`config.mk`:
```
export PLATFORM = ihp-sg13g2
export DESIGN_NAME = robot_collector_ctrl
export DESIGN_NICKNAME = d
export VERILOG_FILES = /design/src/rtl/robot_collector_pkg.sv /design/src/rtl/robot_timer.sv /design/src/rtl/robot_collector_ctrl.sv
export SDC_FILE = /design/constraint.sdc
export NUM_CORES = 1
export LEC_CHECK = 0
export ABC_CLOCK_PERIOD_IN_PS = 2800
export BUFFER_PORTS_ARGS = -buffer_cell sg13g2_buf_4
export CORE_AREA = 17 17 80 83
export DETAILED_ROUTE_END_ITERATION = 16
export DIE_AREA = 0 0 97 100
export GPL_ROUTABILITY_DRIVEN = 0
export GPL_TIMING_DRIVEN = 0
export PLACE_DENSITY_LB_ADDON = 0.1
export SETUP_SLACK_MARGIN = 0.5
export SLEW_MARGIN = 40
export SYNTH_ARGS = -nofsm -noshare
export SYNTH_HDL_FRONTEND = slang
export SYNTH_SLANG_ARGS = --single-unit
```
`constraint.sdc`:
```
create_clock -name clock -period 2.8 [get_ports clock]
set_input_delay 0.56 -clock clock [delete_from_list [all_inputs] [get_ports clock]]
set_output_delay 0.56 -clock clock [all_outputs]
set_load 0.02 [all_outputs]
```
`src/rtl/robot_collector_pkg.sv`:
```
// Shared types for the wall-following trash collector: state encoding,
// output-decode constants {advance,turn,collect,fault} and a sizing helper.
package robot_collector_pkg;

  typedef enum logic [2:0] {
    STAND_BY    = 3'd0,
    SEARCH_WALL = 3'd1,
    FOLLOW_WALL = 3'd2,
    TURN_90     = 3'd3,
    COLLECT     = 3'd4,
    FAULT       = 3'd5
  } state_t;

  // Output word order: {advance, turn, collect, fault}
  localparam logic [3:0] OUT_IDLE    = 4'b0000;
  localparam logic [3:0] OUT_MOVE    = 4'b1000;
  localparam logic [3:0] OUT_TURN    = 4'b0100;
  localparam logic [3:0] OUT_COLLECT = 4'b0010;
  localparam logic [3:0] OUT_FAULT   = 4'b0001;

  function automatic int max3(int a, int b, int c);
    int m;
    m = (a > b) ? a : b;
    return (m > c) ? m : c;
  endfunction

endpackage

```
`src/rtl/robot_timer.sv`:
```
// Saturating down timer: load has priority, then count toward zero and hold.
// Ports: clock, reset (sync, active-high), load, load_value, expired (count==0).
module robot_timer #(
  parameter int W = 5
) (
  input  logic         clock,
  input  logic         reset,
  input  logic         load,
  input  logic [W-1:0] load_value,
  output logic         expired
);

  logic [W-1:0] count;

  always_ff @(posedge clock) begin
    if (reset)
      count <= '0;
    else if (load)
      count <= load_value;
    else if (count != '0)
      count <= count - 1'b1;
  end

  assign expired = (count == '0);

endmodule

```
`src/rtl/robot_collector_ctrl.sv`:
```
// Moore FSM for a wall-following trash-collecting robot.
// Ports: clock, reset (sync, active-high), head, left, barrier, under in;
// advance, turn, collect, fault out; with TRASH_COUNT_EN also trash_count
// and bin_full (saturating collection counter; a full bin ignores barrier).
module robot_collector_ctrl
  import robot_collector_pkg::*;
#(
  parameter int TURN_CYCLES  = 4,
  parameter int COLLECT_MAX  = 8,
  parameter int SEARCH_LIMIT = 16
`ifdef TRASH_COUNT_EN
  ,
  parameter int CNT_W        = 8
`endif
) (
  input  logic clock,
  input  logic reset,
  input  logic head,
  input  logic left,
  input  logic barrier,
  input  logic under,
  output logic advance,
  output logic turn,
  output logic collect,
  output logic fault
`ifdef TRASH_COUNT_EN
  ,
  output logic [CNT_W-1:0] trash_count,
  output logic             bin_full
`endif
);

  localparam int TW =
    $clog2(max3(TURN_CYCLES, COLLECT_MAX, SEARCH_LIMIT) + 1);

  // Timer holds N-1 on entry, so expiry is seen in the Nth cycle.
  localparam logic [TW-1:0] TURN_LD   = TW'(TURN_CYCLES - 1);
  localparam logic [TW-1:0] COLL_LD   = TW'(COLLECT_MAX - 1);
  localparam logic [TW-1:0] SEARCH_LD = TW'(SEARCH_LIMIT - 1);

  state_t        state, next;
  logic          load, reload, expired, full, brr;
  logic [TW-1:0] load_value;
  logic [3:0]    out;

  robot_timer #(.W(TW)) u_timer (
    .clock      (clock),
    .reset      (reset),
    .load       (load),
    .load_value (load_value),
    .expired    (expired)
  );

  always_ff @(posedge clock) begin
    if (reset)
      state <= STAND_BY;
    else
      state <= next;
  end

  assign brr = barrier & ~full;

  always_comb begin
    next   = state;
    reload = 1'b0;
    unique case (state)
      STAND_BY:    next = SEARCH_WALL;
      SEARCH_WALL: begin
        if (brr)          next = COLLECT;
        else if (head)    next = TURN_90;
        else if (left)    next = FOLLOW_WALL;
        else if (expired) next = TURN_90;
      end
      FOLLOW_WALL: begin
        if (brr)        next = COLLECT;
        else if (head)  next = TURN_90;
        else if (!left) next = SEARCH_WALL;
      end
      TURN_90: begin
        if (brr) next = COLLECT;
        else if (expired) begin
          if (head)      reload = 1'b1;
          else if (left) next = FOLLOW_WALL;
          else           next = SEARCH_WALL;
        end
      end
      COLLECT: begin
        if (!brr)
          next = left ? FOLLOW_WALL : SEARCH_WALL;
        else if (expired)
          next = FAULT;
      end
      FAULT:   next = FAULT;
      default: next = STAND_BY;
    endcase
    if (under && state != FAULT)
      next = STAND_BY;
  end

  always_comb begin
    load_value = '0;
    unique case (next)
      SEARCH_WALL: load_value = SEARCH_LD;
      TURN_90:     load_value = TURN_LD;
      COLLECT:     load_value = COLL_LD;
      default:     load_value = '0;
    endcase
    load = (next != state) | reload;
  end

  always_comb begin
    out = OUT_IDLE;
    unique case (state)
      SEARCH_WALL,
      FOLLOW_WALL: out = OUT_MOVE;
      TURN_90:     out = OUT_TURN;
      COLLECT:     out = OUT_COLLECT;
      FAULT:       out = OUT_FAULT;
      default:     out = OUT_IDLE;
    endcase
  end

  assign {advance, turn, collect, fault} = out;

`ifdef TRASH_COUNT_EN
  logic [CNT_W-1:0] count;
  logic             done;

  // A completed collection leaves COLLECT toward a wall state;
  // timeouts and standby requests do not count.
  assign done = (state == COLLECT) &&
                (next == SEARCH_WALL || next == FOLLOW_WALL);

  always_ff @(posedge clock) begin
    if (reset)
      count <= '0;
    else if (done && !full)
      count <= count + 1'b1;
  end

  assign full        = &count;
  assign trash_count = count;
  assign bin_full    = full;
`else
  assign full = 1'b0;
`endif

endmodule

```
Yosys cells after proc, flatten, opt, wreduce, memory -nomap -nowiden
Index checks and enable logic that the tools add are counted.
W data, S select, Z words.
Word-level totals
  bits in registers: 8
  input bits: 6
  output and inout bits: 4
  word-level logic and storage cells: 43
Cells by class
  add/subtract/negate cells: 1
  equal/unequal tests: 10
  mux-type cells: 23
  bitwise gates (word level): 1
  reduce and logical (&&, ||, !) cells: 6
Operators with widths (count)
  $mux W3: 13
  $pmux W3 S6: 1
  $pmux W4 S4: 1
  $pmux W4 S3: 1
  $mux W5: 2
  $eq A3 B2 Y1 const B: 3
  $eq A3 B3 Y1 const B: 3
  $eq A3 B1 Y1 const B: 2
  $logic_not A5 Y1: 1
  $reduce_bool A5 Y1: 1
  $sub A5 B1 Y5 const B: 1
  $mux W1: 4
  $logic_not A3 Y1: 1
  $ne A3 B3 Y1: 1
  $ne A3 B3 Y1 const B: 1
  $mux W2: 1
  $reduce_bool A2 Y1: 1
  $reduce_or A2 Y1: 1
  $logic_and A1 B1 Y1: 1
  $or A1 B1 Y1: 1

Depth between registers and ports, before layout
Gate-level depths: netlist of the first run.
  depth after elaboration: 10
  gate-level depth with buffers: 8

By module
Synthesis of the first run repeated with hierarchy kept, for this count alone.
Unflattened totals
  cell total of the unflattened synthesis: 94
  area total of the unflattened synthesis: 1319.1 um^2
By module, submodules not included
  robot_collector_ctrl: instances 1, cells an instance 61, area an instance 765.7 um^2, sequential area each 147.0 um^2
  robot_timer: instances 1, cells an instance 33, area an instance 553.4 um^2, sequential area each 244.9 um^2

Worst setup path before layout of the first run
No wires, ideal clock.
  path kind: input to register
  from: input port barrier
  to: register u_timer.count[0]
  setup time: 119 ps
  arrival: 1356 ps
  required time: 2681 ps
  setup slack: 1325 ps
  cell stages on the path: 7
  cell sequence: nor2b_2 > nor2_1 > o21ai_1 > and2_1 > nand4_1 > mux2_1 > nor2_2
Between the ends
  word-level cells in the longest chain between the ends: 6
  elaborated cells between the ends (all ways): 16
Ends and longest elaborated chain
  from (decl): RTL line robot_collector_ctrl.sv:20  | input logic barrier,
  $mux W3, on equally long branches
  $pmux W3 S6: RTL line robot_collector_ctrl.sv:66  | unique case (state)
  $mux W3: RTL line robot_collector_ctrl.sv:96  | if (under && state != FAULT)
  $eq A3 B3 Y1, or another cell as far along: RTL line robot_collector_ctrl.sv:102  | unique case (next)
  $pmux W4 S3 or $or A1 B1 Y1 (tied branches): RTL line robot_collector_ctrl.sv:102, robot_collector_ctrl.sv:108
  $mux W5 or $reduce_bool A2 Y1 (tied branches)
  to (signal assigned): RTL line robot_timer.sv:19  | count <= load_value;
  to (signal assigned): RTL line robot_timer.sv:21  | count <= count - 1'b1;
  to (decl): RTL line robot_timer.sv:13  | logic [W-1:0] count;
Parallel ways exist; a longest one is shown, timed or not.
A chain may end at the register's enable or synchronous reset.

Final worst setup path of the first run
  from: input port barrier
  to: register u_timer.count[3]
Same word-level chain as after synthesis.

==> metrics.md, run 1 <==
| Metric | Value |
|---|---|
| Status | completed |
| Number of diodes | 0 |
| Critical Path Fanout Max | 8 |
| Yosys cell types | 31 |
| Routed WL | 2250 um |
| Overall routing resource usage | 3.70% |
| Buf+Inv Stages, Crit Path | 2 |
| Seq cells post-synth | 8 |
| Max-cap violations | 0 |
| DRC violations left | 0 |
| Number of setup buffers added after CTS | 0 |
| Max_slew headroom | between 80% and 90% |
| Yosys Warn Count | 1 |
| Clock tree from TritonCTS | done |
| Fillers | roughly 250 |
| H-tree depth | 1 |
| Placed Cells | between 100 and 150 |
| Vias in the first global route | about 700 |
| Final Max Slew Viols | 0 |
| Most frequent cells in the layout | 12 x nor2_1, 10 x buf_4, 8 x dfrbpq_1, 8 x tiehi |
| First-pass GRT wire length | approximately 3900 um |
| Vias per cell | 5.72 |
| PwrDens | 190 nW/um^2 |
| Layout cell share with drive strength beyond 1 | 23.3% |
| Hold_buf cts | 0 |
| Req. time, crit path | 2820 ps |
| Inserted Clock Buffers | 3 |
| Starting Density | 35.1% |
| Row count | 16 |
| Die height | 100 um |
| Worst path max stage delay | 330 ps |
| Post-layout minimum cycle time | 1770 ps |
| Crit-path leading delay family | simple AND/OR/NAND/NOR gates |
| Hold WC Path Type | flop to flop |
| Final nets | 124 |
| Grt ovf | 0 |
| Core area | 3770 um^2 |
| Lkg Pwr | 146 nW |
| Mean post-synth cell area | around 14 um^2 |
| DR iter-0 viols | 25 |
| Post-Layout Cell Count | 116 |
| Clock skew after layout | around 4.5 ps |
| Setup CP Type | input port to flop |
| Worst EP arrival | 1790 ps |
| Hold Vio Cnt, Final | 0 |
| Die Area | around 9700 um^2 |
| Post-Place Setup Slack | 865 ps |
| First drt pass iteration count | 4 |
| Detailed placer's ending HPWL | 1780 um |
| RSZ-0062 raised after global routing | no |
| Peak VDD IR | 0.924 mV |
| Max Fclk | 566 MHz |
| Final setup margin | 1030 ps |
| Area grow syn2layout | 17.4% |
| Critical Path Start Type | input port |
| Sink Count | 8 |
| I/O pin count | 10 |
| CTS resizes | 0 |
| Final-report setup violation count | 0 |
| Final worst-path cycle share | 63.1% |
| Cells after synthesis | 94 |
| Seq/Total Area, Yosys | 29.5% |
| Clock-pin slew on the worst setup and hold paths | 40 ps |
| Critical path's slowest cell | nand4_1 |
| Final core occ | 41.3% |
| Pins over their fanout limit | 0 |
| Initial antenna violation count | 0 |
| Vias | between 600 and 700 |
| Later-pin clock latency in the skew report | 150 ps |
| Average wire per standard cell | 19.4 um |
| Setup TNS | 0 ps |
| CP Cell Sequence | buf_4 > buf_1 > nor2b_2 > nor2_1 > o21ai_1 > and2_1 > nand4_1 > or2_1 > a21oi_1 |
| I/O Buffers | 9 |
| Largest net degree at the start of global routing | 9 |
| Die width | between 90 and 100 um |
| Hold slack final | 326 ps |
| Final ANT Viol Nets | 0 |
| Critical path capture point type | flop |
| Commonest non-fill, non-tap cell in the layout | nor2_1 |
| Mapped cell area | approximately 1300 um^2 |
| CTS max path bufs | 2 |
| Slew @ Worst Pin | 351 ps |
| Clk root buf | buf_2 |
| Number of tapcells | 0 |
[cells by family after synthesis]
logic type	synth area share (%)
other cells	0.547
xor+xnor	4.38
simple gates	42.7
buf+inv	9.58
flops	29.5
mux	2.74
compound gates	10.5
[area by class of cell]
cell class / instances / area, um^2 / area share (%)
Clock buffer: 3 / 27.2 / 1.75
Sequential cell: 8 / 392 / 25.2
Multi-Input combinational cell: 78 / 800 / 51.4
Buffer: 3 / 105 / 6.76
Inverter: 4 / 21.8 / 1.40
Tie cell: 8 / 58.1 / 3.73
Timing Repair Buffer: 12 / 152 / 9.79
[routing by layer]
layer | wire [um] | share of wire (%) | global-route usage [%] | up-vias
Metal5 | 0 | 0 | 0 | -
Metal3 | 981 | 44 | 6.08 | 13
Metal2 | 1230 | 54 | 9.16 | 288
Metal1 | - | - | - | 362
Metal4 | 46 | 2.0 | 0 | 0
[synthesized netlist by cell type]
cell type | number | share of area, %
a22oi_1 | 1 | 0.82
dfrbpq_1 | 8 | 30
xor2_1 | 1 | 1.1
and2_1 | 6 | 4.1
tiehi | 1 | 0.55
buf_16 | 2 | 6.8
nor4_1 | 2 | 1.6
nand4_1 | 1 | 0.82
nand2b_2 | 2 | 2.2
and3_1 | 1 | 0.96
or3_2 | 2 | 2.2
nor3_1 | 5 | 3.4
o21ai_1 | 7 | 4.8
nand3_1 | 4 | 2.7
nor2b_1 | 1 | 0.68
xnor2_1 | 3 | 3.3
or2_1 | 2 | 1.4
nor3_2 | 1 | 1.2
nor2_1 | 12 | 6.6
a221oi_1 | 2 | 2.2
nor2_2 | 3 | 2.5
nand2b_1 | 7 | 4.8
nand3b_1 | 1 | 0.96
nor4_2 | 1 | 1.6
inv_1 | 4 | 1.6
buf_4 | 1 | 1.1
nand2_2 | 1 | 0.82
nor2b_2 | 2 | 1.9
a21oi_1 | 4 | 2.7
mux2_1 | 2 | 2.7
nand2_1 | 4 | 2.2
[report_power, final]
| group | internal, mW | switching [mW] |
|---|---|---|
| Combinational | 0.0395 | 0.0394 |
| Sequential | 0.166 | 0.00588 |
| Clock | 0.0212 | 0.0238 |
| Total | 0.226 | 0.0691 |
[worst min-delay path, stage by stage (launching register included)]
cell      delay [ps]
dfrbpq_1         180
inv_1             60
nor4_1            50
[per-stage QoR]
stage,instance area (um^2),power (mW)
floorplan,1380,0.232
global placement,1510,0.251
detailed placement,1530,0.252
CTS,1560,0.297
global route,1560,0.313
finish,1560,0.295
[flip-flops by register name (all words and copies together) (netlist names)]
name / cells
state: 3
u_timer.count: 5
[path summary, 6_finish.rpt]
kind,startpoint,endpoint,slack [ps],cells after the start
setup / recovery,barrier,u_timer.count[3],1030,9
hold / removal,u_timer.count[4],u_timer.count[4],330,2
setup reg to reg,state[1],u_timer.count[3],1170,9
hold reg to reg,u_timer.count[4],u_timer.count[4],330,2
Note: power is estimated with default switching activity, not from simulation.
==> inputs of run 2 (changes only) <==
--- a/config.mk
+++ b/config.mk
@@ -5,7 +5,7 @@
 export SDC_FILE = /design/constraint.sdc
 export NUM_CORES = 1
 export LEC_CHECK = 0
-export ABC_CLOCK_PERIOD_IN_PS = 2800
+export ABC_CLOCK_PERIOD_IN_PS = 1400
 export BUFFER_PORTS_ARGS = -buffer_cell sg13g2_buf_4
 export CORE_AREA = 17 17 80 83
 export DETAILED_ROUTE_END_ITERATION = 16
==> constraint.sdc (replaced) <==
create_clock -name clock -period 1.4 [get_ports clock]
set_input_delay 0.28 -clock clock [delete_from_list [all_inputs] [get_ports clock]]
set_output_delay 0.28 -clock clock [all_outputs]
set_load 0.02 [all_outputs]
==> run 2 against run 1 <==
Register-to-register slack got worse by 1100 ps. Clock skew rose by 3.2 ps. Power rose by 130%. Sequential share of layout area fell by 3.5 points. Final cell count rose by 17%.
==> metrics.md, run 2 (synthesis gave the netlist of run 1 again) <==
| Metric | Value |
|---|---|
| Status | completed |
| Crit-path leading delay family | simple AND/OR/NAND/NOR gates |
| CP Cell Sequence | nor4_2 > buf_1 > nand2_2 > buf_1 > buf_8 > nor4_2 > nor3_2 > nand3b_1 > and3_1 > nor3_2 |
| Dpl cell area | 1540 um^2 (+0.59%) |
| Worst r2r path cells | 10 (+1) |
| Final Max Slew Viols | 0 (unchanged) |
| Average wire per standard cell | 19.3 um (-0.89%) |
| Biggest regs | u_timer.count x5, state x3 |
| Most frequent cells in the layout | 18 x buf_1, 12 x nor2_1, 9 x buf_4 |
| Number of tapcells | 0 (unchanged) |
| Hold path endpoint | u_timer.count[3] |
| First drt pass iteration count | 4 (unchanged) |
| Critical Path Fanout Max | 4 (-4) |
| Final core occ | 49.5% (+8.3 points) |
| Sequential cell area | 405 um^2 (+3.2%) |
| Max Fclk | ~750 MHz |
| Grt Metal4 use | 0% (unchanged) |
| Design area | 1870 um^2 (+20%) |
| Peak VDD IR | 3.46 mV (+280%) |
| I/O Buffers | 9 (unchanged) |
| GRT busiest layer | Metal2 |
| Pins over their fanout limit | 0 (unchanged) |
| Final-report setup violation count | 0 (unchanged) |
| Slew @ Worst Pin | 204 ps (-147 ps) |
| Clk root buf | buf_2 |
| Layout cell share with drive strength beyond 1 | 36.8% (+13 points) |
| Core area | 3770 um^2 (unchanged) |
| Initial antenna violation count | 0 (unchanged) |
| Row count | 16 (unchanged) |
| HP Start | reset |
| Largest net degree at the start of global routing | 9 (unchanged) |
| Sink Count | 8 (unchanged) |
| I/O pin count | 10 (unchanged) |
| Post-Place Setup Slack | -239 ps (-1100 ps) |
| Clock skew after layout | 7.64 ps (+3.18 ps) |
| Clock tree from TritonCTS | done |
| Final worst-path cycle share | 95.1% |
| Max reg flops | 5 (unchanged) |
| CTS max path bufs | 2 (unchanged) |
| Max-cap violations | 0 (unchanged) |
| Die height | 100 um (unchanged) |
| Critical path capture point type | flop |
| Clock-pin slew on the worst setup and hold paths | 60 ps (+20 ps) |
| Max_slew headroom | 91.8% (+5.9 points) |
| Vias | 738 (+11%) |
| Worst r2r src | u_timer.count[1] |
| Multi-input logic area | 853 um^2 (+6.6%) |
| Die Area | 9700 um^2 (unchanged) |
| Reg2Reg Setup Slack | 70 ps (-1100 ps) |
| Fillers | 245 (-1.2%) |
| Req. time, crit path | 1450 ps (-1370 ps) |
| Grt ovf | 0 (unchanged) |
| Metal2 usage | 10.9% (+1.7 points) |
| PwrDens | 357 nW/um^2 (+88%) |
| Vias per cell | 5.43 (-5.1%) |
| Lkg Pwr | 129 nW (-11%) |
| Vias in the first global route | 727 (+6.8%) |
| Inserted Clock Buffers | 3 (unchanged) |
| Number of diodes | 0 (unchanged) |
| Detailed placer's ending HPWL | 1860 um (+4.1%) |
| Critical Path Start Type | flop |
| Worst setup path start | u_timer.count[1] |
| First-pass GRT wire length | 4380 um (+13%) |
| Final ANT Viol Nets | 0 (unchanged) |
| RSZ-0062 raised after global routing | yes |
| Hold Vio Cnt, Final | 0 (unchanged) |
| Total power | 0.667 mW (+130%) |
| Hold WC Path Type | input port to flop |
| Final nets | 143 (+15%) |
| Commonest non-fill, non-tap cell in the layout | buf_1 |
| Final setup margin | 68.6 ps (-963 ps) |
| Area grow syn2layout | 40.9% |
| Routed WL | 2620 um (+16%) |
| Critical path's slowest cell | dfrbpq_2 |
| Starting Density | 35.1% (unchanged) |
| DRC violations left | 0 (unchanged) |
| Later-pin clock latency in the skew report | 150 ps (about the same) |
| DR iter-0 viols | 82 (+230%) |
| H-tree depth | 1 (unchanged) |
| Overall routing resource usage | 4.09% (+0.39 points) |
| Setup CP Type | flop to flop |
| Post-layout minimum cycle time | roughly 1300 ps |
| WHS Path Cells | 2 (unchanged) |
| Top reg by flops | u_timer.count |
| Worst path max stage delay | 200 ps (-130 ps) |
| Setup TNS | 0 ps (unchanged) |
| Buf+Inv Stages, Crit Path | 3 (+1) |
| Metal3 global-route usage | 6.19% (+0.11 points) |
| Capture point of the worst reg-to-reg path | u_timer.count[2] |
| Worst EP arrival | 1380 ps (-410 ps) |
| Die width | 97 um (unchanged) |
## run 2: layer usage
metal,routed length (um),share of wire [%],vias up
Metal5,0,0,-
Metal3,1060,40,17
Metal1,-,-,401
Metal2,1460,56,320
Metal4,104,4.0,0
## run 2: worst max path at each step
| stage | end | cells past startpoint | slack (ps) |
|---|---|---|---|
| after global placement | u_timer.count[1] | 8 | -40 |
| after floorplan | u_timer.count[0] | 7 | 180 |
| final | u_timer.count[2] | 10 | 70 |
| after global routing | u_timer.count[2] | 10 | -40 |
| after detailed placement | u_timer.count[3] | 9 | -240 |
| after CTS | u_timer.count[0] | 8 | 100 |
## run 2: timing repair
action / in CTS / in global routing
pin swaps: 9 / 5
hold buffers: 0 / 0
resized for setup: 18 / 8
setup buffers: 16 / 3
setup endpoints to repair: 12 / 12
## run 2: worst register-to-register path: stages, from the launching register on
cell	delay, ps
dfrbpq_2	200
nor4_2	180
buf_1	110
nand2_2	60
buf_1	90
buf_8	80
nor4_2	170
nor3_2	80
nand3b_1	60
and3_1	150
nor3_2	40
## run 2: through the flow
step / std cells / hold slack [ps]
after floorplan: 101 / 297
after global placement: 110 / 324
after detailed placement: 113 / 327
after CTS: 133 / 287
after global routing: 136 / 285
final: 136 / 295
## run 2: cell type report
cell class | instances | area share, %
Multi-Input combinational cell | 78 | 45.6
Sequential cell | 8 | 21.7
Timing Repair Buffer | 31 | 20.3
Buffer | 3 | 6.12
Tie cell | 8 | 3.11
Clock buffer | 4 | 1.84
Inverter | 4 | 1.36
## run 2: power breakdown
group / internal, mW / switching (mW)
clock network: 0.0504 / 0.0521
logic: 0.120 / 0.0991
registers: 0.335 / 0.0108
==> inputs of run 3 (changes only) <==
--- a/config.mk
+++ b/config.mk
@@ -5,7 +5,7 @@
 export SDC_FILE = /design/constraint.sdc
 export NUM_CORES = 1
 export LEC_CHECK = 0
-export ABC_CLOCK_PERIOD_IN_PS = 1400
+export ABC_CLOCK_PERIOD_IN_PS = 1500
 export BUFFER_PORTS_ARGS = -buffer_cell sg13g2_buf_4
 export CORE_AREA = 17 17 80 83
 export DETAILED_ROUTE_END_ITERATION = 16
==> constraint.sdc (replaced) <==
create_clock -name clock -period 1.5 [get_ports clock]
set_input_delay 0.3 -clock clock [delete_from_list [all_inputs] [get_ports clock]]
set_output_delay 0.3 -clock clock [all_outputs]
set_load 0.02 [all_outputs]
==> run 3 against run 2 <==
Setup slack improved by 87 ps. Final cell count rose by 14%. Worst hold slack improved by 25 ps. Clock power fell by 9.8%.
==> metrics.md, run 3 (synthesis gave the netlist of run 1 again) <==
| Metric | Value |
|---|---|
| Status | completed |
| Final ANT Viol Nets | 0 (unchanged) |
| Hold_buf cts | 0 (unchanged) |
| Initial antenna violation count | 0 (unchanged) |
| Worst setup path start | u_timer.count[3] |
| Critical path's slowest cell | dfrbpq_2 |
| Worst Setup EP | u_timer.count[0] |
| Capture point of the worst reg-to-reg path | u_timer.count[0] |
| Clock tree from TritonCTS | done |
| Buf+Inv Stages, Crit Path | 1 (-2) |
| Post-Place Setup Slack | -136 ps (+103 ps) |
| CTS max path bufs | 2 (unchanged) |
| RSZ-0062 raised after global routing | yes |
| Biggest regs | u_timer.count x5, state x3 |
| Starting Density | 35.1% (unchanged) |
| Layout cell share with drive strength beyond 1 | 34.8% (-1.9 points) |
| Final core occ | 53.3% (+3.8 points) |
| Number of diodes | 0 (unchanged) |
| Row count | 16 (unchanged) |
| Die width | 97 um (unchanged) |
| I/O pin count | 10 (unchanged) |
| Later-pin clock latency in the skew report | 150 ps (about the same) |
| Clock skew after layout | 2.15 ps (-5.49 ps) |
| Grt ovf | 0 (unchanged) |
| Vias | 812 (+10%) |
| Die height | 100 um (unchanged) |
| Hold WC Path Type | input port to flop |
| PwrDens | 317 nW/um^2 (-11%) |
| Final nets | 162 (+13%) |
| Vias per cell | 5.24 (-3.5%) |
| Top reg by flops | u_timer.count |
| First drt pass iteration count | 4 (unchanged) |
| Commonest non-fill, non-tap cell in the layout | buf_1 |
| Clk root buf | buf_2 |
| I/O Buffers | 9 (unchanged) |
| Slew @ Worst Pin | 189 ps (-15.1 ps) |
| Post-layout minimum cycle time | 1340 ps (+12.5 ps) |
| Crit path depth | 8 (-2) |
| Average wire per standard cell | 18.7 um (-2.9%) |
| Critical path capture point type | flop |
| DRC violations left | 0 (unchanged) |
| Pins over their fanout limit | 0 (unchanged) |
| Largest net degree at the start of global routing | 9 (unchanged) |
| Clock-pin slew on the worst setup and hold paths | 50 ps (about the same) |
| Setup CP Type | flop to flop |
| Crit-path leading delay family | simple AND/OR/NAND/NOR gates |
| First-pass GRT wire length | 4850 um (+11%) |
| Max_slew headroom | 92.4% (+0.60 points) |
| Routed WL | 2900 um (+11%) |
| Final worst-path cycle share | 89.6% (-5.5 points) |
| Inserted Clock Buffers | 3 (unchanged) |
| Die Area | 9700 um^2 (unchanged) |
| Critical Path Fanout Max | 5 (+1) |
| Number of tapcells | 0 (unchanged) |
| Critical Path Start Type | flop |
| Final Max Slew Viols | 0 (unchanged) |
| Overall routing resource usage | 4.52% (+0.43 points) |
| Core area | 3770 um^2 (unchanged) |
| Most frequent cells in the layout | 34 x buf_1, 8 x nor2_1, 8 x buf_2, 8 x tiehi |
| Max reg flops | 5 (unchanged) |
| Area grow syn2layout | 51.6% |
| Detailed placer's ending HPWL | 1870 um (+0.72%) |
| Lkg Pwr | 127 nW (-2.2%) |
| DR iter-0 viols | 45 (-45%) |
| Max Fclk | 744 MHz (-0.93%) |
| Vias in the first global route | 809 (+11%) |
| H-tree depth | 1 (unchanged) |
| Final setup margin | 156 ps (+87.5 ps) |
| CP Cell Sequence | nor4_2 > and2_2 > a221oi_1 > or3_2 > nand4_1 > buf_4 > mux2_1 > nor2_2 |
| Reg2Reg Setup Slack | 160 ps (+90 ps) |
| Worst r2r src | u_timer.count[3] |
| Worst path max stage delay | 200 ps (about the same) |
| Worst EP arrival | 1380 ps (about the same) |
| Peak VDD IR | 2.60 mV (-25%) |
| Hold Vio Cnt, Final | 0 (unchanged) |
| Req. time, crit path | 1530 ps (+80 ps) |
| Sink Count | 8 (unchanged) |
| Max-cap violations | 0 (unchanged) |
| Worst r2r path cells | 8 (-2) |
| Final-report setup violation count | 0 (unchanged) |
run 3: changes by cell type in the layout (fill, tap and decap cells not counted), sizes merged:
cell  change
buf      +19
run 3: worst min path at each step:
stage                                start               end  slack (ps)  depth (start not counted)
after floorplan           u_timer.count[4]  u_timer.count[4]         300                          2
after global placement    u_timer.count[4]  u_timer.count[4]         320                          2
after detailed placement  u_timer.count[4]  u_timer.count[4]         320                          2
after CTS                            reset  u_timer.count[1]         310                          2
after global routing                 reset          state[2]         320                          2
final                                reset  u_timer.count[3]         320                          2
run 3: where the power goes:
group / switching [mW] / internal, mW
combinational: 0.101 / 0.121
clock: 0.0458 / 0.0470
sequential: 0.00993 / 0.313
total: 0.156 / 0.481
run 3: final cells by class:
| cell class | instances | area, um^2 |
|---|---|---|
| Clock buffer | 4 | 34.5 |
| Inverter | 4 | 25.4 |
| Fill cell | 223 | 1760 |
| Multi-Input combinational cell | 78 | 847 |
| Buffer | 3 | 105 |
| Timing Repair Buffer | 50 | 535 |
| Tie cell | 8 | 58.1 |
| Sequential cell | 8 | 405 |
run 3: routing by layer:
metal   vias up  routed length (um)  global-route usage, %
Metal1      441                   -                      -
Metal2      353                1690                   12.7
Metal3       18                1130                   6.34
Metal4        0                  80                      0
Metal5        -                   0                      0
run 3: stage by stage:
step	hold slack (ps)	total power, mW	area (um^2)	instances	TNS, ps
final	321	0.638	2010	155	0
after global routing	319	0.673	2010	155	0
after CTS	313	0.620	1850	144	0
after detailed placement	325	0.471	1530	113	-601
after global placement	323	0.469	1510	110	0
after floorplan	296	0.433	1380	101	0
run 3: what timing repair did:
action / CTS / global route
setup buffers: 27 / 11
endpoints found under the setup margin: 12 / 12
gates resized for setup: 19 / 14
pin swaps: 14 / 9
